[config.mk]
export PLATFORM = asap7
export DESIGN_NAME = ems_bubble_generator
export DESIGN_NICKNAME = d
export VERILOG_FILES = /design/src/rtl/ems_pkg.sv /design/src/rtl/bubble_min_select.sv /design/src/rtl/ems_bubble_generator.sv
export SDC_FILE = /design/constraint.sdc
export NUM_CORES = 1
export LEC_CHECK = 0
export ABC_AREA = 1
export ABC_CLOCK_PERIOD_IN_PS = 2830
export BUFFER_PORTS_ARGS = -buffer_cell BUFx4_ASAP7_75t_R
export CAP_MARGIN = 20
export CORE_MARGIN = 0.5
export CORE_UTILIZATION = 45
export CORNER = WC
export CTS_BUF_LIST = BUFx8_ASAP7_75t_R
export CTS_CLUSTER_SIZE = 12
export DETAILED_ROUTE_END_ITERATION = 7
export SETUP_SLACK_MARGIN = 40.0
export SYNTH_ARGS = -nofsm -noshare
export SYNTH_HDL_FRONTEND = slang
export SYNTH_SLANG_ARGS = --single-unit
[constraint.sdc]
# times in ps, capacitances in fF
create_clock -name clk -period 2830 [get_ports clk]
set_input_delay 283 -clock clk [delete_from_list [all_inputs] [get_ports clk]]
set_output_delay 283 -clock clk [all_outputs]
set_load 10 [all_outputs]
[src/rtl/ems_pkg.sv]
// Shared types and helpers for the EMS bubble generator: widths, state encoding,
// bubble record and the saturating LLR adder.
package ems_pkg;

  localparam int LLR_W   = 6;   // LLR_Width + 1
  localparam int Q_W     = 7;   // Q_Width + 1
  localparam int IDX_W   = 4;   // Addr_Width + 1
  localparam int MAX_LLR = 31;

  typedef enum logic [1:0] {
    ST_IDLE,
    ST_INIT,
    ST_RUN,
    ST_DRAIN
  } state_t;

  typedef struct packed {
    logic             valid;
    logic [IDX_W-1:0] row;
    logic [IDX_W-1:0] col;
    logic [LLR_W-1:0] sum;
    logic [Q_W-1:0]   sym;
  } bubble_t;

  // The sum is formed one bit wider so an overflow past max_llr is visible.
  function automatic logic [LLR_W-1:0] sat_add(input logic [LLR_W-1:0] a,
                                               input logic [LLR_W-1:0] b,
                                               input logic [LLR_W-1:0] max_llr);
    logic [LLR_W:0] s;
    s = {1'b0, a} + {1'b0, b};
    if (s > {1'b0, max_llr}) return max_llr;
    return s[LLR_W-1:0];
  endfunction

endpackage

[src/rtl/bubble_min_select.sv]
// Combinational Nb-way minimum over the valid bubbles; equal sums resolve to the
// lowest bubble index.
module bubble_min_select
  import ems_pkg::*;
#(
  parameter  int Nb    = 4,
  localparam int SEL_W = (Nb > 1) ? $clog2(Nb) : 1
) (
  input  bubble_t          bubbles [Nb],
  output logic [SEL_W-1:0] win_idx,
  output logic             win_valid
);

  logic [LLR_W-1:0] best;

  // Strict less-than keeps the earlier (lower k) bubble on a tie.
  always_comb begin
    win_idx   = '0;
    win_valid = 1'b0;
    best      = '0;
    for (int k = 0; k < Nb; k++) begin
      if (bubbles[k].valid && (!win_valid || bubbles[k].sum < best)) begin
        win_valid = 1'b1;
        win_idx   = SEL_W'(k);
        best      = bubbles[k].sum;
      end
    end
  end

endmodule

[src/rtl/ems_bubble_generator.sv]
// EMS elementary-step candidate generator: Nb row-walking bubbles merge the
// U x V sum grid into a non-decreasing LLR stream for the duplication filter.
module ems_bubble_generator
  import ems_pkg::*;
#(
  parameter int LLR_Width  = 5,
  parameter int Q_Width    = 6,
  parameter int Nm         = 16,
  parameter int Addr_Width = 3,
  parameter int Nb         = 4,
  parameter int Max_Ops    = 32,
  parameter int Max_LLR    = 31
) (
  input  logic                clk,
  input  logic                rst_n,
  input  logic                Load_Valid,
  input  logic                Load_Sel,
  input  logic [Addr_Width:0] Load_Addr,
  input  logic [LLR_Width:0]  Load_LLR,
  input  logic [Q_Width:0]    Load_Q,
  input  logic                Start,
  input  logic                Filter_Full,
  output logic                Busy,
  output logic                Output_Valid,
  output logic [LLR_Width:0]  Output_LLR,
  output logic [Q_Width:0]    Output_Q,
  output logic                Done
);

  localparam int SEL_W = (Nb > 1) ? $clog2(Nb) : 1;
  localparam int OPS_W = $clog2(Max_Ops + 1);

  logic [LLR_Width:0] u_llr [Nm];
  logic [Q_Width:0]   u_q   [Nm];
  logic [LLR_Width:0] v_llr [Nm];
  logic [Q_Width:0]   v_q   [Nm];

  state_t           state, next_state;
  bubble_t          bub      [Nb];
  bubble_t          init_bub [Nb];
  bubble_t          win_bub, adv_bub;
  logic [SEL_W-1:0] win_idx;
  logic             win_valid;
  logic             any_after;
  logic             emit;
  logic [OPS_W-1:0] ops;

  always_ff @(posedge clk) begin
    if (state == ST_IDLE && Load_Valid) begin
      if (!Load_Sel) begin
        u_llr[Load_Addr] <= Load_LLR;
        u_q[Load_Addr]   <= Load_Q;
      end else begin
        v_llr[Load_Addr] <= Load_LLR;
        v_q[Load_Addr]   <= Load_Q;
      end
    end
  end

  bubble_min_select #(.Nb(Nb)) u_min_select (
    .bubbles   (bub),
    .win_idx   (win_idx),
    .win_valid (win_valid)
  );

  always_comb begin
    for (int k = 0; k < Nb; k++) begin
      init_bub[k].valid = 1'b1;
      init_bub[k].row   = IDX_W'(k);
      init_bub[k].col   = '0;
      init_bub[k].sum   = sat_add(u_llr[k], v_llr[0], LLR_W'(Max_LLR));
      init_bub[k].sym   = u_q[k] ^ v_q[0];
    end
  end

  // Winner steps one column right; leaving the last column retires it.
  always_comb begin
    win_bub = '0;
    for (int k = 0; k < Nb; k++) begin
      if (SEL_W'(k) == win_idx) win_bub = bub[k];
    end
    adv_bub       = win_bub;
    adv_bub.col   = win_bub.col + 1'b1;
    adv_bub.valid = (win_bub.col != IDX_W'(Nm - 1));
    adv_bub.sum   = sat_add(u_llr[win_bub.row], v_llr[adv_bub.col], LLR_W'(Max_LLR));
    adv_bub.sym   = u_q[win_bub.row] ^ v_q[adv_bub.col];
    any_after     = 1'b0;
    for (int k = 0; k < Nb; k++) begin
      any_after = any_after | ((SEL_W'(k) == win_idx) ? adv_bub.valid : bub[k].valid);
    end
  end

  always_comb begin
    next_state = state;
    emit       = 1'b0;
    case (state)
      ST_IDLE:  if (Start) next_state = ST_INIT;
      ST_INIT:  next_state = ST_RUN;
      ST_RUN: begin
        if (Filter_Full || !win_valid) begin
          next_state = ST_DRAIN;
        end else begin
          emit = 1'b1;
          if (ops + OPS_W'(1) == OPS_W'(Max_Ops) || !any_after) next_state = ST_DRAIN;
        end
      end
      ST_DRAIN: next_state = ST_IDLE;
      default:  next_state = ST_IDLE;
    endcase
  end

  always_ff @(posedge clk) begin
    if (!rst_n) begin
      for (int k = 0; k < Nb; k++) bub[k].valid <= 1'b0;
    end else if (state == ST_INIT) begin
      for (int k = 0; k < Nb; k++) bub[k] <= init_bub[k];
    end else if (emit) begin
      for (int k = 0; k < Nb; k++) begin
        if (SEL_W'(k) == win_idx) bub[k] <= adv_bub;
      end
    end
  end

  // Busy/Done are registered decodes of the next state so they track it glitch-free.
  always_ff @(posedge clk) begin
    if (!rst_n) begin
      state        <= ST_IDLE;
      Busy         <= 1'b0;
      Done         <= 1'b0;
      Output_Valid <= 1'b0;
      Output_LLR   <= '0;
      Output_Q     <= '0;
      ops          <= '0;
    end else begin
      state        <= next_state;
      Busy         <= (next_state != ST_IDLE);
      Done         <= (next_state == ST_DRAIN);
      Output_Valid <= emit;
      if (emit) begin
        Output_LLR <= win_bub.sum;
        Output_Q   <= win_bub.sym;
      end
      if (state == ST_INIT) ops <= '0;
      else if (emit)        ops <= ops + OPS_W'(1);
    end
  end

endmodule

[Yosys cells after proc, flatten, opt, wreduce, memory -nomap -nowiden]
Memories as Yosys holds them, arrays and structs flattened.
Index checks and enable logic that the tools add are counted.
Cells by class
  add/sub/neg operators: 7
  $lt $le $gt $ge: 8
  equal/unequal tests: 9
  muxes and demuxes: 51
  bitwise logic cells: 9
  reductions and logical operators: 31
Operators with widths (count)
  two-way mux 88 bit: 2
  two-way mux 22 bit: 4
  two-way mux 21 bit: 4
  two-way mux 6 bit: 13
  adder 6 x 6 -> 7 bit: 5
  > comparator 7 x 5 -> 1 bit (second input constant): 5
  XOR 7 bit: 5
  two-way mux 1 bit: 22
  < comparator 6 bit: 3
  AND reduction 3 bit: 4
  nonzero test 2 bit: 6
  two-way mux 2 bit: 5
  case mux 2 bit (4 select lines): 1
  AND reduction 2 bit: 4
  adder 6 x 1 -> 6 bit (second input constant): 1
  equality test 2 bit (second input constant): 3
  equality test 6 bit (second input constant): 1
  logical NOT 1 bit: 5
  logical OR 1 bit: 5
  adder 4 x 1 -> 4 bit (second input constant): 1
  equality test 2 bit (first input constant): 2
  logical AND 1 bit: 4
  logical NOT 2 bit: 2
  != test 4 bit (second input constant): 1
  5 further kinds: 7
Storage, ports and cells
  register bits: 112
  memory bits (writable): 416
  input bits: 23
  word-level logic and storage cells: 146
  memories: 4
Memory list
  u_q: words 16, bits a word 7, rd ports 5, clocked after memory_dff 0, wr ports 1, RTL line ems_bubble_generator.sv:34  | logic [Q_Width:0] u_q [Nm];
  v_q: words 16, bits a word 7, rd ports 2, clocked after memory_dff 0, wr ports 1, RTL line ems_bubble_generator.sv:36  | logic [Q_Width:0] v_q [Nm];
  u_llr: words 16, bits a word 6, rd ports 5, clocked after memory_dff 0, wr ports 1, RTL line ems_bubble_generator.sv:33  | logic [LLR_Width:0] u_llr [Nm];
  v_llr: words 16, bits a word 6, rd ports 2, clocked after memory_dff 0, wr ports 1, RTL line ems_bubble_generator.sv:35  | logic [LLR_Width:0] v_llr [Nm];

[Longest topological paths before layout]
  depth in word-level cells: 29
  depth in mapped cells: 42

[Cells and area by module]
Synthesis repeated with hierarchy kept, for this count alone.
Unflattened totals
  cell total of the unflattened synthesis: 3488
  area, all modules: 418.184 um^2
By module, submodules not included
  ems_bubble_generator: times used 1, cells an instance 3280, area an instance 398.034 um^2, seq. area each 152.798 um^2
  bubble_min_select: times used 1, cells an instance 208, area an instance 20.150 um^2, seq. area each 0.000 um^2

[Least setup slack after synthesis]
No wires, ideal clock.
  kind: reg2reg
  from: register bub[87] (netlist bit)
  to: register bub[10] (netlist bit)
  setup time: 29.9 ps
  arrival: 1455.2 ps
  slack: 1344.9 ps
  cell stages (with the launch flop): 40
  buffers on the path: 4
  cells stage by stage: DFFHQNx1 > BUFx6f > OAI21x1 > NAND2x1 > AOI21x1 > OAI21x1 > AOI21x1 > BUFx6f > NAND2x2 > AOI21x1 > NOR2x1 > NAND3x1 > OAI21x1 > AOI21x1 > NAND2x1 > OAI21x1 > OAI21x1 > INVx1 > [4 not listed] > BUFx3 > OAI21x1 > OAI22x1 > NOR2x1 > XOR2x2 > INVx2 > BUFx3 > AOI21x1 > OAI21x1 > INVx1 > FAx1 > INVx1 > NAND2x1 > AOI21x1 > AOI21x1 > NAND3x1 > OAI21x1 > AOI21x1
On the way
  longest elaborated chain between the ends: 27
Ends and longest elaborated chain
  from (decl): RTL line ems_bubble_generator.sv:39  | bubble_t bub [Nb];
  from (signal, indexed assignment): RTL line ems_bubble_generator.sv:119  | if (SEL_W'(k) == win_idx) bub[k] <= adv_bub;
  two-way mux 6 bit / two-way mux 1 bit (equally long branches): RTL line bubble_min_select.sv:22  | if (bubbles[k].valid && (!win_valid || bubbles[k].sum < best)) begin
  < comparator 6 bit / logical NOT 1 bit (equally long branches): RTL line bubble_min_select.sv:22
  logical OR 1 bit: RTL line bubble_min_select.sv:22
  logical AND 1 bit: RTL line bubble_min_select.sv:22
  two-way mux 6 bit / two-way mux 1 bit (equally long branches): RTL line bubble_min_select.sv:22
  < comparator 6 bit / logical NOT 1 bit (equally long branches): RTL line bubble_min_select.sv:22
  logical OR 1 bit: RTL line bubble_min_select.sv:22
  logical AND 1 bit: RTL line bubble_min_select.sv:22
  [11 not listed]
  memory read (16 x 6 bit)
  adder 6 x 6 -> 7 bit: RTL line ems_pkg.sv:30  | s = {1'b0, a} + {1'b0, b};
  > comparator 7 x 5 -> 1 bit: RTL line ems_pkg.sv:31  | if (s > {1'b0, max_llr}) return max_llr;
  two-way mux 1 bit: RTL line ems_pkg.sv:31
  two-way mux 6 bit: RTL line ems_pkg.sv:32  | return s[LLR_W-1:0];
  two-way mux 22 bit: RTL line ems_bubble_generator.sv:119
  two-way mux 88 bit: RTL line ems_bubble_generator.sv:117  | end else if (emit) begin
  two-way mux 88 bit: RTL line ems_bubble_generator.sv:115  | end else if (state == ST_INIT) begin
Parallel ways exist; a longest one is shown, timed or not. The select of a mux whose other input is x is not followed.
A chain may end at the register's enable or synchronous reset.

[Final worst setup path]
  from: register bub[87] (netlist bit)
  to: register bub[32] (netlist bit)
Same word-level chain as after synthesis.

==> flow_metrics.env <==
export IMPL_boundaryPins=39
export IMPL_dieArea_um2=965
export IMPL_area_growth_pct=4.02
export IMPL_cp_end_kind="flip-flop"
export IMPL_via_count=28300
export IMPL_tightest_slew_ps=269
export IMPL_hp_class="flip-flop to flip-flop"
export IMPL_drc=0
export IMPL_layout_drive_gt1_share_pct=21.3
export IMPL_synth_cell_area_um2=407
export IMPL_fmaxAchievable_mhz=441
export IMPL_path_class="flip-flop to flip-flop"
export IMPL_cp_buffers_inverters=8
export IMPL_die_w_um=31.1
export IMPL_ant_nets=0
export IMPL_synth_async_reset_ratio_pct=0
export IMPL_setup_tns_final_ps=0
export IMPL_crit_slowest_cell="DFFHQNx1"
export IMPL_hpwl_mm=6.73
export IMPL_detail_route_wl_per_cell_um=2.81
export IMPL_hold_buffers=0
export IMPL_grt_pass1_vias=25200
export IMPL_gr_total_overflow=0
export IMPL_cts_sinks=524
export IMPL_crit_top_cell="OAI21x1"
export IMPL_maxCapViolCount=0
export IMPL_ctsResizeCount=0
export IMPL_max_stage_delay_ps=162
export IMPL_status="finished clean"
export IMPL_clock_skew_ps=9.14
export IMPL_synth_area_leaders="DFFHQNx1 38%, NAND2x1 9.1%, OA21x2 8.3%, NOR2x1 8.2%, AO21x1 7.7%"
export IMPL_io_buffer_count=38
export IMPL_n_antenna_cell=0
export IMPL_synth_area_per_cell_um2=0.123
export IMPL_slew_viol_final=0
export IMPL_core_area_um2=900
export IMPL_fin_cells=3571
export IMPL_rows=111
export IMPL_hold_violations=0
export IMPL_drtPass1Iterations=6
export IMPL_crit_family="simple AND/OR/NAND/NOR gates"
export IMPL_nNetsFinal=3287
export IMPL_finalSetupViolCount=0
export IMPL_cts_tree="built"
export IMPL_dp_cells=3459
export IMPL_timing_final_crit_share_pct=80.2
export IMPL_arrival_ps=2368
export IMPL_wl_mm=10.0
export IMPL_clock_path_buffers=3
export IMPL_die_y_um=31.1
export IMPL_vdd_drop_max_mv=0.811
export IMPL_p_leak_nw=5000
export IMPL_path_clk_slew_ps=22
export IMPL_syn_inst=3299
export IMPL_grt_max_degree=58
export IMPL_synth_seq_cells=524
export IMPL_cts_htree_levels=3
export IMPL_place_gp_congestion=0.613
export IMPL_synth_warnings=1
export IMPL_grt_total_usage_pct=12.3
export IMPL_crit_required_ps=2929
export IMPL_startpoint_type="flip-flop"
export IMPL_cts_setup_buffers=0
export IMPL_final_common_cell="DFFHQNx1"
export IMPL_synth_nets=3335
export IMPL_synth_top_cell_by_area="DFFHQNx1"
export IMPL_cp_max_fo=57
export IMPL_powerDensity_nw_per_um2=2120
export IMPL_rsz0062_at_grt="false"
export IMPL_viasPerCell=7.91
export IMPL_clkLatencyLatePin_ps=129
export IMPL_grt_pass1_wl_mm=14.7
export IMPL_synth_top_flop_cell="DFFHQNx1"
export IMPL_numCtsBuffers=68
export IMPL_cts_root_buf="BUFx8"
export IMPL_drtIter0Drc=552
export IMPL_fin_crit_ps=2268
export IMPL_final_cell_mix="524 x DFFHQNx1, 422 x NAND2x1, 382 x NOR2x1, 359 x AO21x1, 358 x INVx1"
export IMPL_yosysSeqAreaShare_pct=37.6
export IMPL_start_util_pct=45.2
export IMPL_synth_top_cell_area_share_pct=37.6
export IMPL_ys_types=37
export IMPL_max_slew_margin_pct=16.1
## Yosys cell counts, types with 18 or more instances
cell type and number:
DFFHQNx1 524, NAND2x1 422, NOR2x1 382, AO21x1 359, INVx1 340, OA21x2 331, BUFx2 214, OAI21x1 161
AOI21x1 111, AND2x2 72, AND3x1 70, NOR3x1 43, XNOR2x2 33, OA211x2 28, AOI22x1 25, OR3x1 25
NAND3x1 19, OAI22x1 19, AO22x1 18
## registers in the layout, summed over array words and instances, names as in the netlist
name,flops
u_llr,96
Output_Q,7
Output_LLR,6
Busy,1
u_q,112
ops,6
v_q,112
Done,1
v_llr,96
state,2
Output_Valid,1
bub,84
## area by class of cell
class                   count  area [µm²]
clock buffers              81        14.2
clock inverters            31        1.62
fillers                  4636         477
inverters                 345        15.3
multi-input cells        2202         222
flip-flops and latches    524         153
well taps                 278        8.11
repair buffers            110        9.37
## logic make-up (layout without fill, tap and decap cells)
kind of cell    after synthesis  count (layout)  share of synthesized area (%)
buf+inv                     573             567                           7.90
flops                       524             524                           37.6
fa+ha+maj                    15              15                          0.717
compound gates             1089            1089                           28.1
xor+xnor                     45              45                           1.77
simple gates               1053            1053                           23.9
## power by group
part           switching (mW)  internal [mW]  leakage, nW
sequential             0.0313          0.246         1600
combinational           0.269          0.204         3110
clock                  0.0624         0.0775          285
## routing by layer
layer	routed length, µm	up-vias	global-route usage [%]	part of all wire, %
M4	809	168	2.53	8.1
M5	207	0	2.18	2.1
M2	4020	16000	29.3	40
M3	4980	1402	25.8	50
M7	0	-	0	0
M1	-	10700	-	-
M6	0	0	0	0
## per-stage QoR
stage	hold WS [ps]	cell area, µm²	power [mW]	worst slack (ps)	utilization [%]
floorplan	73.4	407	0.691	1345	-
global placement	78.8	407	0.752	657	45.3
detailed placement	76.9	407	0.756	606	45.3
CTS	77.2	423	0.894	597	47.0
global route	80.9	423	0.924	480	47.0
finish	77.6	423	0.895	562	47.0
## worst paths after layout
kind / slack [ps] / depth (start not counted) / endpoint / start
worst min register to register: 78 / 1 / bub[70] / bub[70]
worst max register to register: 562 / 39 / bub[32] / bub[87]
worst max-delay path: 562 / 39 / bub[32] / bub[87]
worst min-delay path: 78 / 1 / bub[70] / bub[70]
Power figures use the tool's default switching activity.
